[config.mk]
export PLATFORM = asap7
export DESIGN_NAME = spi_xfer_arbiter
export DESIGN_NICKNAME = d
export VERILOG_FILES = /design/src/rtl/spi_if_pkg.sv /design/src/rtl/spi_win_decode.sv /design/src/rtl/spi_xfer_arbiter.sv
export SDC_FILE = /design/constraint.sdc
export NUM_CORES = 1
export LEC_CHECK = 0
export ABC_AREA = 1
export BUFFER_PORTS_ARGS = -buffer_cell BUFx2_ASAP7_75t_R
export CORE_UTILIZATION = 51
export CORNER = TC
export CTS_CLUSTER_SIZE = 30
export DETAILED_ROUTE_END_ITERATION = 7
export GPL_TIMING_DRIVEN = 0
export PLACE_DENSITY_LB_ADDON = 0.2
export SLEW_MARGIN = 25
export SYNTH_ARGS = -nofsm -noshare
export SYNTH_HDL_FRONTEND = slang
export SYNTH_SLANG_ARGS = --single-unit
export TNS_END_PERCENT = 5
[constraint.sdc]
# times in ps, capacitances in fF
create_clock -name pclk_i -period 840 [get_ports pclk_i]
set_clock_uncertainty 15 [all_clocks]
set_input_delay 84 -clock pclk_i [delete_from_list [all_inputs] [get_ports pclk_i]]
set_output_delay 84 -clock pclk_i [all_outputs]
set_load 1 [all_outputs]
[src/rtl/spi_if_pkg.sv]
// Shared types and register bit-field positions for the SPI transfer arbiter.
// Timeout logic is built only when SPI_ARB_TIMEOUT_EN is defined.
package spi_if_pkg;

    localparam int CS_W    = 2;
    localparam int NUM_WIN = 4;

    localparam int CTRL_EN      = 0;
    localparam int CTRL_MODE    = 1;
    localparam int CTRL_TMO_LSB = 16;

    localparam int WIN_EN       = 0;
    localparam int WIN_PAGE_LSB = 16;

    localparam int ST_BUSY    = 0;
    localparam int ST_MISS    = 1;
    localparam int ST_TMO     = 2;
    localparam int ST_CS_LSB  = 4;
    localparam int ST_CNT_LSB = 16;

    typedef enum logic [2:0] {
        S_IDLE,
        S_DECODE,
        S_START,
        S_WAIT,
        S_RESP
    } state_t;

endpackage

[src/rtl/spi_win_decode.sv]
// Four-window address page match; the lowest-numbered enabled matching window wins.
module spi_win_decode
    import spi_if_pkg::*;
(
    input  logic [15:0]                 page,
    input  logic [NUM_WIN-1:0]          win_en,
    input  logic [NUM_WIN-1:0][15:0]    win_page,
    output logic                        hit,
    output logic [CS_W-1:0]             idx
);

    // Scan downwards so the lowest matching index is the last one written.
    always_comb begin
        hit = 1'b0;
        idx = '0;
        for (int n = NUM_WIN - 1; n >= 0; n--) begin
            if (win_en[n] && (win_page[n] == page)) begin
                hit = 1'b1;
                idx = CS_W'(n);
            end
        end
    end

endmodule

[src/rtl/spi_xfer_arbiter.sv]
// Schedules AXI read/write requests onto the SPI shift engine, one transfer per grant.
// Define SPI_ARB_TIMEOUT_EN to build the WAIT-state timeout counter.
module spi_xfer_arbiter
    import spi_if_pkg::*;
#(
    parameter int G_TIMEOUT_W = 16
) (
    input  logic        pclk_i,
    input  logic        preset_n_i,
    input  logic [31:0] ctrl_i,
    input  logic [31:0] win0_i,
    input  logic [31:0] win1_i,
    input  logic [31:0] win2_i,
    input  logic [31:0] win3_i,
    output logic [31:0] status_o,
    input  logic        wr_req_i,
    input  logic        rd_req_i,
    input  logic [31:0] wr_addr_i,
    input  logic [31:0] rd_addr_i,
    input  logic [31:0] wr_data_i,
    output logic        wr_ack_o,
    output logic        rd_ack_o,
    output logic        wr_err_o,
    output logic        rd_err_o,
    output logic [31:0] rd_data_o,
    output logic        spi_start_o,
    output logic [1:0]  spi_cs_o,
    output logic        spi_rnw_o,
    output logic [15:0] spi_addr_o,
    output logic [31:0] spi_wdata_o,
    input  logic        spi_done_i,
    input  logic [31:0] spi_rdata_i
);

    state_t state, state_n;

    logic                     last_wr, rnw_q, err_q, tmo_err_q;
    logic                     st_miss, st_tmo;
    logic [31:0]              addr_q, wdata_q, rdata_q;
    logic [CS_W-1:0]          cs_q, st_cs, dec_idx;
    logic [15:0]              cnt;
    logic                     dec_hit, go, grant_wr, tmo_exp, in_resp;
    logic [NUM_WIN-1:0]       win_en;
    logic [NUM_WIN-1:0][15:0] win_page;
    logic                     unused_bits;

    assign win_en   = {win3_i[WIN_EN], win2_i[WIN_EN], win1_i[WIN_EN], win0_i[WIN_EN]};
    assign win_page = {win3_i[31:WIN_PAGE_LSB], win2_i[31:WIN_PAGE_LSB],
                       win1_i[31:WIN_PAGE_LSB], win0_i[31:WIN_PAGE_LSB]};

    spi_win_decode u_dec (
        .page     (addr_q[31:16]),
        .win_en   (win_en),
        .win_page (win_page),
        .hit      (dec_hit),
        .idx      (dec_idx)
    );

    // Round-robin favours whoever was not granted last; mode 1 always favours writes.
    assign go       = (state == S_IDLE) && ctrl_i[CTRL_EN] && (wr_req_i || rd_req_i);
    assign grant_wr = wr_req_i && (!rd_req_i || ctrl_i[CTRL_MODE] || !last_wr);

`ifdef SPI_ARB_TIMEOUT_EN
    logic [G_TIMEOUT_W-1:0] tmo_cnt;
    logic                   tmo_on;

    always_ff @(posedge pclk_i or negedge preset_n_i) begin
        if (!preset_n_i) begin
            tmo_cnt <= '0;
            tmo_on  <= 1'b0;
        end else if (state == S_START) begin
            tmo_cnt <= ctrl_i[CTRL_TMO_LSB +: G_TIMEOUT_W];
            tmo_on  <= |ctrl_i[CTRL_TMO_LSB +: G_TIMEOUT_W];
        end else if (state == S_WAIT && tmo_cnt != '0) begin
            tmo_cnt <= tmo_cnt - G_TIMEOUT_W'(1);
        end
    end

    // Expires on the WAIT cycle in which the count would reach zero.
    assign tmo_exp     = tmo_on && (tmo_cnt == G_TIMEOUT_W'(1));
    assign unused_bits = ^{ctrl_i[CTRL_TMO_LSB-1:CTRL_MODE+1], win0_i[15:1],
                           win1_i[15:1], win2_i[15:1], win3_i[15:1]};
`else
    assign tmo_exp     = 1'b0;
    assign unused_bits = ^{ctrl_i[31:CTRL_MODE+1], win0_i[15:1],
                           win1_i[15:1], win2_i[15:1], win3_i[15:1]};
`endif

    always_ff @(posedge pclk_i or negedge preset_n_i) begin
        if (!preset_n_i) state <= S_IDLE;
        else             state <= state_n;
    end

    always_comb begin
        state_n = state;
        case (state)
            S_IDLE:   if (go) state_n = S_DECODE;
            S_DECODE: state_n = dec_hit ? S_START : S_RESP;
            S_START:  state_n = S_WAIT;
            S_WAIT:   if (spi_done_i || tmo_exp) state_n = S_RESP;
            S_RESP:   state_n = S_IDLE;
            default:  state_n = S_IDLE;
        endcase
    end

    always_ff @(posedge pclk_i or negedge preset_n_i) begin
        if (!preset_n_i) begin
            last_wr   <= 1'b0;
            rnw_q     <= 1'b0;
            err_q     <= 1'b0;
            tmo_err_q <= 1'b0;
            addr_q    <= '0;
            wdata_q   <= '0;
            rdata_q   <= '0;
            cs_q      <= '0;
            st_miss   <= 1'b0;
            st_tmo    <= 1'b0;
            st_cs     <= '0;
            cnt       <= '0;
        end else begin
            case (state)
                S_IDLE: if (go) begin
                    last_wr   <= grant_wr;
                    rnw_q     <= !grant_wr;
                    addr_q    <= grant_wr ? wr_addr_i : rd_addr_i;
                    wdata_q   <= grant_wr ? wr_data_i : '0;
                    rdata_q   <= '0;
                    err_q     <= 1'b0;
                    tmo_err_q <= 1'b0;
                end
                S_DECODE: begin
                    cs_q  <= dec_idx;
                    err_q <= !dec_hit;
                end
                S_WAIT: begin
                    if (spi_done_i) begin
                        rdata_q <= spi_rdata_i;
                    end else if (tmo_exp) begin
                        err_q     <= 1'b1;
                        tmo_err_q <= 1'b1;
                    end
                end
                S_RESP: begin
                    st_miss <= err_q && !tmo_err_q;
                    st_tmo  <= tmo_err_q;
                    st_cs   <= cs_q;
                    cnt     <= cnt + 16'd1;
                end
                default: ;
            endcase
        end
    end

    assign in_resp     = (state == S_RESP);
    assign wr_ack_o    = in_resp && !rnw_q;
    assign rd_ack_o    = in_resp && rnw_q;
    assign wr_err_o    = wr_ack_o && err_q;
    assign rd_err_o    = rd_ack_o && err_q;
    assign rd_data_o   = rdata_q;

    assign spi_start_o = (state == S_START);
    assign spi_cs_o    = cs_q;
    assign spi_rnw_o   = rnw_q;
    assign spi_addr_o  = addr_q[15:0];
    assign spi_wdata_o = wdata_q;

    assign status_o = {cnt, 10'd0, st_cs, 1'b0, st_tmo, st_miss, (state != S_IDLE)};

endmodule
After elaboration in Yosys (flattened, before gate mapping). Cells that the tools add are included.

Add/subtract/negate cells: 1. Reductions and logical operators: 27. Equality and inequality tests: 10. Mux-type cells: 19.

Operators with widths (number): $mux 32 (4); $eq 16x16->1 (4); $pmux 32 s2 (1); $add 16x1->16 const B (1); $pmux 3 s4 (1); $logic_and 1x1->1 (11); $mux 3 (3); $mux 2 (4); $eq 3x2->1 const B (2); $reduce_and 2->1 (3); $logic_not 1->1 (5); $mux 1 (5); $ne 2x2->1 const B (2); $reduce_bool 2->1 (2); $eq 3x1->1 const B (1); $eq 3x3->1 const B (1); $logic_not 3->1 (1); $logic_or 1x1->1 (3); $reduce_and 3->1 (1); $reduce_bool 3->1 (1); $pmux 1 s2 (1).

Output and inout port bits: 120. Word-level logic and storage cells: 68. Bits of input ports: 293. Flip-flop bits (word level): 123.

Depth between registers and ports, before layout. Gate-level depths: netlist (run 1).

Word-level depth: 8. Gate-level depth with buffers: 11. Gate-level depth less buffers: 10.

Modules after synthesis. Synthesis (run 1) repeated with hierarchy kept, for this count alone.

Cell total of the unflattened synthesis: 1013. Area total of the unflattened synthesis: 124.426 sq um.

By module, submodules not included: spi_xfer_arbiter (times used 1, seq. area each 46.627 sq um, cells each 813, area an instance 103.124 sq um); spi_win_decode (times used 1, seq. area each 0.000 sq um, cells each 200, area an instance 21.301 sq um).

Worst setup path before layout (run 1). Ideal clock, no wire load.

Path kind: register -> output. From: reg state[2]. To: out rd_err_o. Data required time: 741.0 ps. Setup slack: 543.6 ps. Buffers on the path: 1. Arrival: 197.4 ps. Cell stages (with the launch flop): 5. Cells stage by stage: DFFASRHQNx1 > INVx1 > AND3x2 > BUFx2 > AND3x1.

Word-level cells in the longest chain between the ends: 3.

RTL lines: start, declared (line spi_xfer_arbiter.sv:35) `state_t state, state_n;`; start signal, assigned (line spi_xfer_arbiter.sv:91) `else state <= state_n;`; $eq 3x3->1 (line spi_xfer_arbiter.sv:154) `assign in_resp = (state == S_RESP);`; $logic_and 1x1->1 (line spi_xfer_arbiter.sv:156) `assign rd_ack_o = in_resp && rnw_q;`; $logic_and 1x1->1 (line spi_xfer_arbiter.sv:158) `assign rd_err_o = rd_ack_o && err_q;`; end, declared (line spi_xfer_arbiter.sv:24) `output logic rd_err_o,`.

Every way passes these cells.

Worst setup path after layout (run 1). Same ends and word-level chain as after synthesis.

==> impl_metrics.env, run 1 <==
export IMPL_place_gp_congestion=0.5782
export IMPL_fin_area_um2=140.7
export IMPL_syn_mean_instance_area_um2=0.1484
export IMPL_drt_iter0_drc=167
export IMPL_grt_ovfl_total=0
export IMPL_synthTopCellsByArea="DFFASRHQNx1 46%, NOR2x1 6.9%, XOR2x2 6.1%"
export IMPL_p_leak_nw=98.39
export IMPL_crit_fanout=10
export IMPL_cts_resized=0
export IMPL_seq_area_um2=46.63
export IMPL_core_area_um2=192.6
export IMPL_route_vias_total=7879
export IMPL_n_antenna_cell=0
export IMPL_hold_slack_ps=4.491
export IMPL_syn_inst=677
export IMPL_m4_usage_pct=7.561
export IMPL_max_stage_delay_ps=74
export IMPL_wl_m3_um=1077
export IMPL_crit_buf_inv=3
export IMPL_cts_max_level=4
export IMPL_finalHoldViolCount=0
export IMPL_dr_pass1_iters=4
export IMPL_tightest_slew_ps=89.12
export IMPL_grt_max_degree=57
export IMPL_fmax_mhz=2397
export IMPL_crit_type="reg2out"
export IMPL_worstSkewPairLatency_ps=84
export IMPL_rsz0062_at_grt="no"
export IMPL_clock_sink_count=123
export IMPL_busiest_layer="M2"
export IMPL_yosysWarnings=1
export IMPL_start_util_pct=52.17
export IMPL_place_area_um2=132.7
export IMPL_vias_per_cell=6.117
export IMPL_synth_flop_cell="DFFASRHQNx1"
export IMPL_wl_um=2470
export IMPL_die_h_um=16.04
export IMPL_wl_per_cell_um=1.918
export IMPL_setup_ws_ps=422.8
export IMPL_synthesis_area_um2=100.5
export IMPL_cp_data_required_time_ps=741
export IMPL_multiInputGateArea_um2=43.49
export IMPL_drt_drc_violations_left=0
export IMPL_netlist_area_leader_share_pct=46.41
export IMPL_port_buffers=310
export IMPL_m2Wirelength_um=779
export IMPL_fill_cells=1037
export IMPL_worstPathCellList="INVx1 > AND3x2 > BUFx2 > AND3x1 > BUFx2"
export IMPL_cp_slowest_cell="DFFASRHQNx1"
export IMPL_io_pins=413
export IMPL_startpoint_type="flip-flop"
export IMPL_grt_use_m3_pct=20.56
export IMPL_use_m2_pct=22.97
export IMPL_cts_setup_buffers=0
export IMPL_postSynthRegisterBits=123
export IMPL_slew_headroom_pct=72.15
export IMPL_worstReg2RegEnd="cnt[13]"
export IMPL_period_needed_ps=417.2
export IMPL_wl_m4_um=384
export IMPL_track_usage_pct=11.59
export IMPL_worstPathArrival_ps=318
export IMPL_maxSlewViolCount=0
export IMPL_clockRootBuffer="BUFx4"
export IMPL_fin_tns_setup_ps=0
export IMPL_place_ws_ps=512.8
export IMPL_die_area_um2=257.1
export IMPL_cp_top_family="buffers and inverters"
export IMPL_cts_max_path_buffers=2
export IMPL_clkTransAtPathRegs_ps=15
export IMPL_ys_types=35
export IMPL_hpwl_um=2028
export IMPL_placementRows=51
export IMPL_area_growth_pct=40.04
export IMPL_worstRegToRegCells=8
export IMPL_outcome="completed"
export IMPL_synth_seq_area_share_pct=46.41
export IMPL_hold_class="in2async"
export IMPL_final_nets=1466
export IMPL_worstReg2RegStart="state[2]"
export IMPL_cts_tree="done"
export IMPL_antenna_left=0
export IMPL_cts_inserted_buffers=17
export IMPL_grt_pass1_wl_um=3780
export IMPL_die_x_um=16.04
export IMPL_drv_cap=0
export IMPL_drive_gt1_share_pct=46.80
export IMPL_rrSetupSlack_ps=529
export IMPL_period_share_pct=49.67
export IMPL_grt_pass1_vias=7691
export IMPL_synth_top_area_cell="DFFASRHQNx1"
export IMPL_crit_top_cell="BUFx2"
export IMPL_power_density_mw_per_mm2=6568
export IMPL_synthArstFlopShare_pct=100.0
export IMPL_ir_drop_v=0.001779
export IMPL_finalSetupViolations=0
export IMPL_critPathCaptureType="output port"
-- worst reg2reg max path, stage delays in order (launching register included) --
cell         delay, ps
DFFASRHQNx1         74
INVx1               24
AND3x2              44
AND2x4              32
NAND2x2             13
OR2x2               28
NOR2x1              17
NAND3x1             13
XOR2x2              34
-- registers in the layout (all words and copies together) (netlist names) --
| name | flops |
|---|---|
| addr_q | 32 |
| cnt | 16 |
| err_q | 1 |
| last_wr | 1 |
| rd_data_o | 32 |
| spi_cs_o | 2 |
| spi_rnw_o | 1 |
| spi_wdata_o | 32 |
| st_cs | 2 |
| st_miss | 1 |
| state | 3 |
-- cells in the mapped netlist, types with 4 or more instances --
library cell and instances:
AND2x2 19, XOR2x2 38, OR3x1 4, BUFx3 8, AO22x1 34, OAI21x1 12, INVx1 117, AND3x1 7
NOR2x1 79, XNOR2x2 4, AO21x1 12, AO22x2 30, AOI21x1 5, BUFx2 53, AO221x1 32, AOI22x1 5
NOR3x1 7, DFFASRHQNx1 123, NAND3x1 18, NAND2x1 39, OR2x2 11
-- cell usage in the layout (no fill, tap or decap), drive strengths merged --
master       n
DFFASRHQN  123
XNOR2        4
TIELO       12
TIEHI      123
AND3         8
OAI21       12
AO221       32
AND4         1
NAND2       41
AOI21        5
NOR2        81
OR2         11
AOI22        5
OAI22        1
OA21         2
NAND3       18
XOR2        38
AO22        64
NOR3         7
OA22         1
CKINVDC      3
AND2        21
AO21        12
OR3          4
BUF        427
INV        130
-- per-layer routing --
layer / share of wire [%] / vias to the layer above
M2: 32 / 4092
M5: 9.2 / 0
M7: 0 / -
M3: 44 / 577
M6: 0 / 0
M4: 16 / 189
M1: - / 3021
-- through the flow --
stage | utilization [%] | cells | power [W]
2_1_floorplan | - | 810 | 0.0006116
3_3_place_gp | 68.47 | 1222 | 0.0007351
3_5_place_dp | 68.88 | 1224 | 0.0007406
4_1_cts | 72.26 | 1267 | 0.0009253
5_1_grt | 73.06 | 1288 | 0.0009574
6_report | 73.06 | 1288 | 0.0009240
-- how the worst max path moves through the flow --
stage | from | endpoint | slack (ps) | depth (start not counted)
3_5_place_dp | state[2] | rd_err_o | 513 | 5
4_1_cts | state[2] | rd_err_o | 423 | 5
5_1_grt | state[2] | rd_err_o | 410 | 5
6_report | state[2] | rd_err_o | 423 | 5
2_1_floorplan | state[2] | rd_err_o | 544 | 4
3_3_place_gp | state[2] | rd_err_o | 513 | 5
-- area by class of cell --
class / count / share of cell area [%]
Sequential cell: 123 / 33.14
Multi-Input combinational cell: 368 / 30.91
Timing Repair Buffer: 344 / 18.29
Tie cell: 135 / 4.197
Inverter: 120 / 3.782
Buffer: 64 / 3.513
Clock buffer: 19 / 2.684
Tap cell: 102 / 2.114
Clock inverter: 13 / 1.368
-- cells by family after synthesis --
| kind of cell | count (synthesis) | synth area share (%) |
|---|---|---|
| xor+xnor | 42 | 6.704 |
| simple gates | 192 | 18.91 |
| buf+inv | 184 | 10.22 |
| other cells | 2 | 0.08707 |
| flops | 123 | 46.41 |
| compound gates | 134 | 17.68 |
-- power breakdown --
group          internal, W  switching [W]  total, W  leakage, nW
Sequential        0.000258      0.0000380  0.000296         19.4
Combinational     0.000230       0.000215  0.000445         71.8
Clock             0.000102      0.0000813  0.000183         7.23
Total             0.000590       0.000334  0.000924         98.4
-- repair_timing --
item,4_1_cts,5_1_grt
endpoints found under the hold margin,37,21
endpoints found under the setup margin,0,0
hold buffers,11,21
Power figures use the tool's default switching activity.
==> run 2, diff against run 1 <==
--- a/config.mk
+++ b/config.mk
@@ -5,9 +5,9 @@
 export SDC_FILE = /design/constraint.sdc
 export NUM_CORES = 1
 export LEC_CHECK = 0
-export ABC_AREA = 1
+export ABC_AREA = 0
 export BUFFER_PORTS_ARGS = -buffer_cell BUFx2_ASAP7_75t_R
-export CORE_UTILIZATION = 51
+export CORE_UTILIZATION = 43
 export CORNER = TC
 export CTS_CLUSTER_SIZE = 30
 export DETAILED_ROUTE_END_ITERATION = 7
==> constraint.sdc (replaced) <==
# times in ps, capacitances in fF
create_clock -name pclk_i -period 370 [get_ports pclk_i]
set_clock_uncertainty 15 [all_clocks]
set_input_delay 37 -clock pclk_i [delete_from_list [all_inputs] [get_ports pclk_i]]
set_output_delay 37 -clock pclk_i [all_outputs]
set_load 1 [all_outputs]
==> run 2 against run 1 <==
  * Utilization is 1.6 points lower
  * Synthesized cell count is 0.44% higher
  * Sequential share of layout area is 4.0 points lower
  * Cell area is 14% higher
  * Critical path depth is 1 higher
  * Area after synthesis is 2.2% lower
  * Highest routed layer unchanged
==> impl_metrics.env, run 2 <==
export IMPL_outcome="completed"
export IMPL_seq_area_um2=46.63
export IMPL_cts_max_path_buffers=2
export IMPL_worstReg2RegStart="state[0]"
export IMPL_p_leak_nw=125.3
export IMPL_area_growth_pct=62.84
export IMPL_worstPathArrival_ps=403
export IMPL_grt_ovfl_total=0
export IMPL_synthArstFlopShare_pct=100.0
export IMPL_grt_pass1_vias=8872
export IMPL_dr_pass1_iters=7
export IMPL_post_synth_top_count_cell="INVx1"
export IMPL_io_pins=413
export IMPL_yosysWarnings=1
export IMPL_ys_types=34
export IMPL_synth_flop_cell="DFFASRHQNx1"
export IMPL_n_antenna_cell=0
export IMPL_wl_m3_um=1367
export IMPL_grt_max_degree=54
export IMPL_netlist_area_leader_share_pct=47.48
export IMPL_hold_slack_ps=2.437
export IMPL_drt_iter0_drc=176
export IMPL_synth_seq_area_share_pct=47.48
export IMPL_synthesis_area_um2=98.21
export IMPL_crit_fanout=8
export IMPL_syn_mean_instance_area_um2=0.1444
export IMPL_antenna_left=0
export IMPL_synthTopCellsByArea="DFFASRHQNx1 47%, XNOR2x2 7.0%, INVx1 6.4%"
export IMPL_wl_m4_um=358
export IMPL_clock_sink_count=123
export IMPL_synth_top_area_cell="DFFASRHQNx1"
export IMPL_fin_area_um2=159.9
export IMPL_worstRegToRegCells=6
export IMPL_maxSlewViolCount=0
export IMPL_multiInputGateArea_um2=39.70
export IMPL_m2Wirelength_um=978
export IMPL_clockRootBuffer="BUFx4"
export IMPL_postSynthRegisterBits=123
export IMPL_die_x_um=17.11
export IMPL_drt_drc_violations_left=0
export IMPL_slew_headroom_pct=65.17
export IMPL_period_share_pct=96.34
export IMPL_port_buffers=310
export IMPL_die_area_um2=292.8
export IMPL_cp_slowest_cell="DFFASRHQNx1"
export IMPL_route_vias_total=9623
export IMPL_place_area_um2=130.8
export IMPL_layout_commonest_cell="BUFx2"
export IMPL_worstPathCellList="NAND2x2 > OR4x1 > OR5x1 > OR3x1 > OR3x1 > XNOR2x1"
export IMPL_ir_drop_v=0.004446
export IMPL_clkTransAtPathRegs_ps=15
export IMPL_grt_pass1_wl_um=4414
export IMPL_tightest_slew_ps=111.5
export IMPL_vias_per_cell=6.026
export IMPL_final_nets=1767
export IMPL_cp_data_required_time_ps=417
export IMPL_crit_type="reg2reg"
export IMPL_hold_class="in2async"
export IMPL_cp_top_family="simple AND/OR/NAND/NOR gates"
export IMPL_finalSetupViolations=0
export IMPL_die_h_um=17.11
export IMPL_crit_buf_inv=0
export IMPL_fill_cells=1096
export IMPL_startpoint_type="flip-flop"
export IMPL_worstReg2RegEnd="cnt[15]"
export IMPL_core_area_um2=223.7
export IMPL_crit_top_cell="OR3x1"
export IMPL_cts_max_level=4
export IMPL_finalHoldViolCount=0
export IMPL_period_needed_ps=356.5
export IMPL_start_util_pct=43.90
export IMPL_total_power_w=0.001977
export IMPL_placementRows=55
export IMPL_critPathLaunch="state[0]"
export IMPL_place_gp_congestion=0.5513
export IMPL_wl_um=2893
export IMPL_drive_gt1_share_pct=58.31
export IMPL_max_stage_delay_ps=76
export IMPL_critPathCaptureType="flip-flop"
export IMPL_cp_depth=6
export IMPL_worstSkewPairLatency_ps=83
export IMPL_crit_end="cnt[15]"
export IMPL_syn_inst=680
export IMPL_layout_common_cells="713 x BUFx2, 143 x INVx1, 123 x DFFASRHQNx1, 123 x TIEHIx1, 43 x XNOR2x2"
export IMPL_hpwl_um=1999
export IMPL_rrSetupSlack_ps=14
export IMPL_cts_tree="done"
export IMPL_fmax_mhz=2805
export IMPL_rsz0062_at_grt="no"
export IMPL_track_usage_pct=11.54
export IMPL_fin_tns_setup_ps=0
export IMPL_top_layer_used="M5"
export IMPL_power_density_mw_per_mm2=12360
export IMPL_drv_cap=0
export IMPL_synth_common_cells="143 x INVx1, 123 x DFFASRHQNx1, 74 x BUFx2, 43 x XNOR2x2"
export IMPL_cts_inserted_buffers=17
export IMPL_wl_per_cell_um=1.812
==> run 2: timing repair <==
| item | in CTS | in global routing |
|---|---|---|
| endpoints found under the setup margin | 0 | 1 |
| hold buffers | 257 | 72 |
| endpoints found under the hold margin | 224 | 21 |
| resized for setup | 0 | 0 |
| setup buffers | 0 | 1 |
==> run 2: kinds of logic (layout without fill, tap and decap cells) <==
logic type	after synthesis	after routing	share of synthesized area, %
compound gates	172	172	20.78
xor+xnor	58	58	9.486
buf+inv	218	892	12.01
flops	123	123	47.48
other cells	2	135	0.08907
simple gates	107	107	10.15
==> run 2: worst min-delay path, delay by kind of cell <==
| family | cells | cell delay [ps] |
|---|---|---|
| buffers and inverters | 4 | 97 |
==> run 2: area by class of cell <==
class | instances | share of cell area (%)
buffer | 75 | 3.464
multi-input combinational | 337 | 24.82
timing repair buffer | 642 | 29.76
tie | 135 | 3.692
inverter | 143 | 3.911
tap | 110 | 2.006
clock inverter | 12 | 0.8023
clock buffer | 20 | 2.389
sequential | 123 | 29.15
==> run 2: metrics by stage <==
stage          worst slack, ps  std cells  util (%)
3_3_place_gp             10.02       1233     58.03
5_1_grt                  5.946       1597     71.48
6_report                 13.54       1597     71.48
3_5_place_dp             7.608       1235     58.44
2_1_floorplan            24.49        813         -
4_1_cts                  6.583       1524     69.10
==> run 2: layer usage <==
| metal | vias to the layer above | global-route usage (%) |
|---|---|---|
| M5 | 0 | 4.911 |
| M2 | 5019 | 25.19 |
| M3 | 745 | 21.95 |
| M1 | 3672 | - |
| M7 | - | 0 |
| M4 | 187 | 5.050 |
| M6 | 0 | 0 |
==> run 2: how the worst min path moves through the flow <==
| stage | startpoint | to | slack (ps) | cells after the start |
|---|---|---|---|---|
| 5_1_grt | preset_n_i | cnt[8] | 2 | 4 |
| 3_3_place_gp | spi_cs_o[1] | spi_cs_o[1] | 43 | 1 |
| 2_1_floorplan | preset_n_i | addr_q[0] | 0.8 | 0 |
| 4_1_cts | rd_addr_i[24] | addr_q[24] | -22 | 4 |
| 6_report | preset_n_i | cnt[9] | 2 | 4 |
| 3_5_place_dp | preset_n_i | cnt[8] | 29 | 1 |
==> run 2: report_power, final <==
group	leakage, nW	internal, W	switching (W)
logic	98.5	0.000557	0.000441
clock network	6.91	0.000228	0.000179
registers	19.8	0.000505	0.0000671
==> run 3, diff against run 2 <==
--- a/config.mk
+++ b/config.mk
@@ -5,16 +5,18 @@
 export SDC_FILE = /design/constraint.sdc
 export NUM_CORES = 1
 export LEC_CHECK = 0
-export ABC_AREA = 0
+export ABC_AREA = 1
 export BUFFER_PORTS_ARGS = -buffer_cell BUFx2_ASAP7_75t_R
-export CORE_UTILIZATION = 43
+export CORE_UTILIZATION = 46
 export CORNER = TC
 export CTS_CLUSTER_SIZE = 30
 export DETAILED_ROUTE_END_ITERATION = 7
 export GPL_TIMING_DRIVEN = 0
-export PLACE_DENSITY_LB_ADDON = 0.2
+export PLACE_DENSITY = 0.87
 export SLEW_MARGIN = 25
 export SYNTH_ARGS = -nofsm -noshare
 export SYNTH_HDL_FRONTEND = slang
+export SYNTH_HIERARCHICAL = 1
+export SYNTH_MINIMUM_KEEP_SIZE = 0
 export SYNTH_SLANG_ARGS = --single-unit
 export TNS_END_PERCENT = 5
==> run 3 against run 2 <==
  * Utilization decreased by 1.3 points
  * Critical path depth unchanged
  * Count of clock-buffer cells in the layout decreased by 2
==> impl_metrics.env, run 3 <==
export IMPL_outcome="completed"
export IMPL_ys_types=37
export IMPL_ir_drop_v=0.004552
export IMPL_hpwl_um=2404
export IMPL_crit_fanout=10
export IMPL_layout_commonest_cell="BUFx2"
export IMPL_final_nets=2108
export IMPL_tightest_slew_ps=111.7
export IMPL_synthesis_area_um2=124.4
export IMPL_yosysWarnings=33
export IMPL_hold_class="in2reg"
export IMPL_drt_iter0_drc=116
export IMPL_antenna_left=0
export IMPL_multiInputGateArea_um2=56.28
export IMPL_synth_common_cells="306 x INVx1, 137 x NAND2x1, 123 x DFFASRHQNx1, 83 x NOR2x1, 71 x OAI21x1"
export IMPL_m2Wirelength_um=1096
export IMPL_syn_inst=1013
export IMPL_wl_per_cell_um=1.896
export IMPL_slew_headroom_pct=65.10
export IMPL_place_area_um2=157.2
export IMPL_synthTopCellsByArea="DFFASRHQNx1 37%, INVx1 11%, NAND2x1 9.6%"
export IMPL_grt_pass1_wl_um=5702
export IMPL_drive_gt1_share_pct=45.21
export IMPL_fin_tns_setup_ps=0
export IMPL_drt_drc_violations_left=0
export IMPL_period_share_pct=94.88
export IMPL_worstSkewPairLatency_ps=83
export IMPL_wl_m3_um=1895
export IMPL_core_area_um2=265.9
export IMPL_route_vias_total=11475
export IMPL_finalHoldViolCount=0
export IMPL_worstPathArrival_ps=299
export IMPL_layout_common_cells="687 x BUFx2, 306 x INVx1, 137 x NAND2x1"
export IMPL_grt_ovfl_total=0
export IMPL_netlist_area_leader_share_pct=37.47
export IMPL_cts_setup_buffers=0
export IMPL_drv_cap=0
export IMPL_post_synth_top_count_cell="INVx1"
export IMPL_total_power_w=0.002092
export IMPL_synthArstFlopShare_pct=100.0
export IMPL_start_util_pct=46.79
export IMPL_dr_pass1_iters=4
export IMPL_grt_pass1_vias=11569
export IMPL_clock_sink_count=123
export IMPL_vias_per_cell=5.894
export IMPL_crit_type="reg2out"
export IMPL_port_buffers=309
export IMPL_synth_seq_area_share_pct=37.47
export IMPL_wl_um=3691
export IMPL_fmax_mhz=2849
export IMPL_cts_max_path_buffers=2
export IMPL_synth_flop_cell="DFFASRHQNx1"
export IMPL_clockRootBuffer="BUFx4"
export IMPL_io_pins=413
export IMPL_power_density_mw_per_mm2=11200
export IMPL_track_usage_pct=13.00
export IMPL_finalSetupViolations=0
export IMPL_critPathCaptureType="output port"
export IMPL_seq_area_um2=46.63
export IMPL_grt_max_degree=53
export IMPL_wl_m4_um=475
export IMPL_cts_tree="done"
export IMPL_placementRows=60
export IMPL_cts_max_level=4
export IMPL_clkTransAtPathRegs_ps=17
export IMPL_p_leak_nw=143.3
export IMPL_synth_top_area_cell="DFFASRHQNx1"
export IMPL_die_h_um=18.45
export IMPL_cts_inserted_buffers=17
export IMPL_fin_area_um2=186.7
export IMPL_postSynthRegisterBits=123
export IMPL_place_gp_congestion=0.5720
export IMPL_die_x_um=18.45
export IMPL_rsz0062_at_grt="no"
export IMPL_cp_data_required_time_ps=318
export IMPL_syn_mean_instance_area_um2=0.1228
export IMPL_fill_cells=1123
export IMPL_period_needed_ps=351.1
export IMPL_area_growth_pct=50.07
export IMPL_n_antenna_cell=0
export IMPL_startpoint_type="flip-flop"
export IMPL_die_area_um2=340.3
export IMPL_maxSlewViolCount=0
==> run 3: cell types whose count changed after synthesis, moves of 40 or more <==
cell / previous run / this run
INVx1: 143 / 306
NAND2x1: 39 / 137
NOR2x1: 10 / 83
OAI21x1: 4 / 71
OAI22x1: 4 / 44
==> run 3: logic make-up after synthesis <==
group,count (synthesis),share of synthesized area (%)
buf+inv,387,17.23
simple gates,280,21.82
compound gates,185,18.69
flops,123,37.47
xor+xnor,36,4.722
other cells,2,0.07031
==> run 3: timing repair <==
| action | 4_1_cts | 5_1_grt |
|---|---|---|
| hold endpoints to repair | 222 | 13 |
| hold buffers | 322 | 17 |
| resized for setup | 0 | 0 |
==> run 3: through the flow <==
| step | setup slack [ps] | instances | hold slack [ps] | utilization (%) |
|---|---|---|---|---|
| detailed placement | 37.18 | 1577 | 29.14 | 59.11 |
| finish | 18.94 | 1947 | 2.578 | 70.21 |
| global route | 5.452 | 1947 | 0.2386 | 70.21 |
| floorplan | 66.89 | 1146 | 0.8373 | - |
| global placement | 39.18 | 1575 | 40.10 | 58.76 |
| CTS | 16.12 | 1930 | -23.62 | 69.75 |
==> run 3: worst max-delay path, stage by stage, from the launching register on <==
cell,delay (ps)
DFFASRHQNx1,60
BUFx6f,26
NAND2x1,11
NOR2x1,22
BUFx2,43
AND3x1,31
BUFx2,20
==> run 3: path summary, 6_finish.rpt <==
kind	endpoint	slack [ps]	depth (start not counted)	startpoint
setup / recovery	rd_err_o	19	6	state[1]
hold / removal	spi_wdata_o[13]	3	6	wr_data_i[13]
setup reg to reg	state[1]	33	11	addr_q[22]
hold reg to reg	rd_data_o[26]	40	1	rd_data_o[26]
max in group asynchronous	addr_q[26]	207	6	preset_n_i
min in group asynchronous	rd_data_o[13]	19	5	preset_n_i
==> run 3: metal layers <==
metal / global-route usage [%] / vias up
M7: 0 / -
M6: 0 / 0
M5: 5.042 / 2
M4: 4.620 / 205
M3: 28.20 / 916
M2: 25.66 / 5951
M1: - / 4401
==> run 3: power by group <==
| group | switching, W | internal [W] |
|---|---|---|
| Sequential | 0.0000498 | 0.000475 |
| Clock | 0.000185 | 0.000209 |
| Combinational | 0.000646 | 0.000527 |
==> run 3: final cells by class <==
| class | count | area share (%) |
|---|---|---|
| timing repair buffer | 650 | 25.79 |
| sequential | 123 | 24.97 |
| clock buffer | 18 | 1.843 |
| buffer | 72 | 3.974 |
| tap | 120 | 1.874 |
| multi-input combinational | 501 | 30.14 |
| tie | 135 | 3.162 |
| clock inverter | 13 | 0.7418 |
| inverter | 315 | 7.504 |
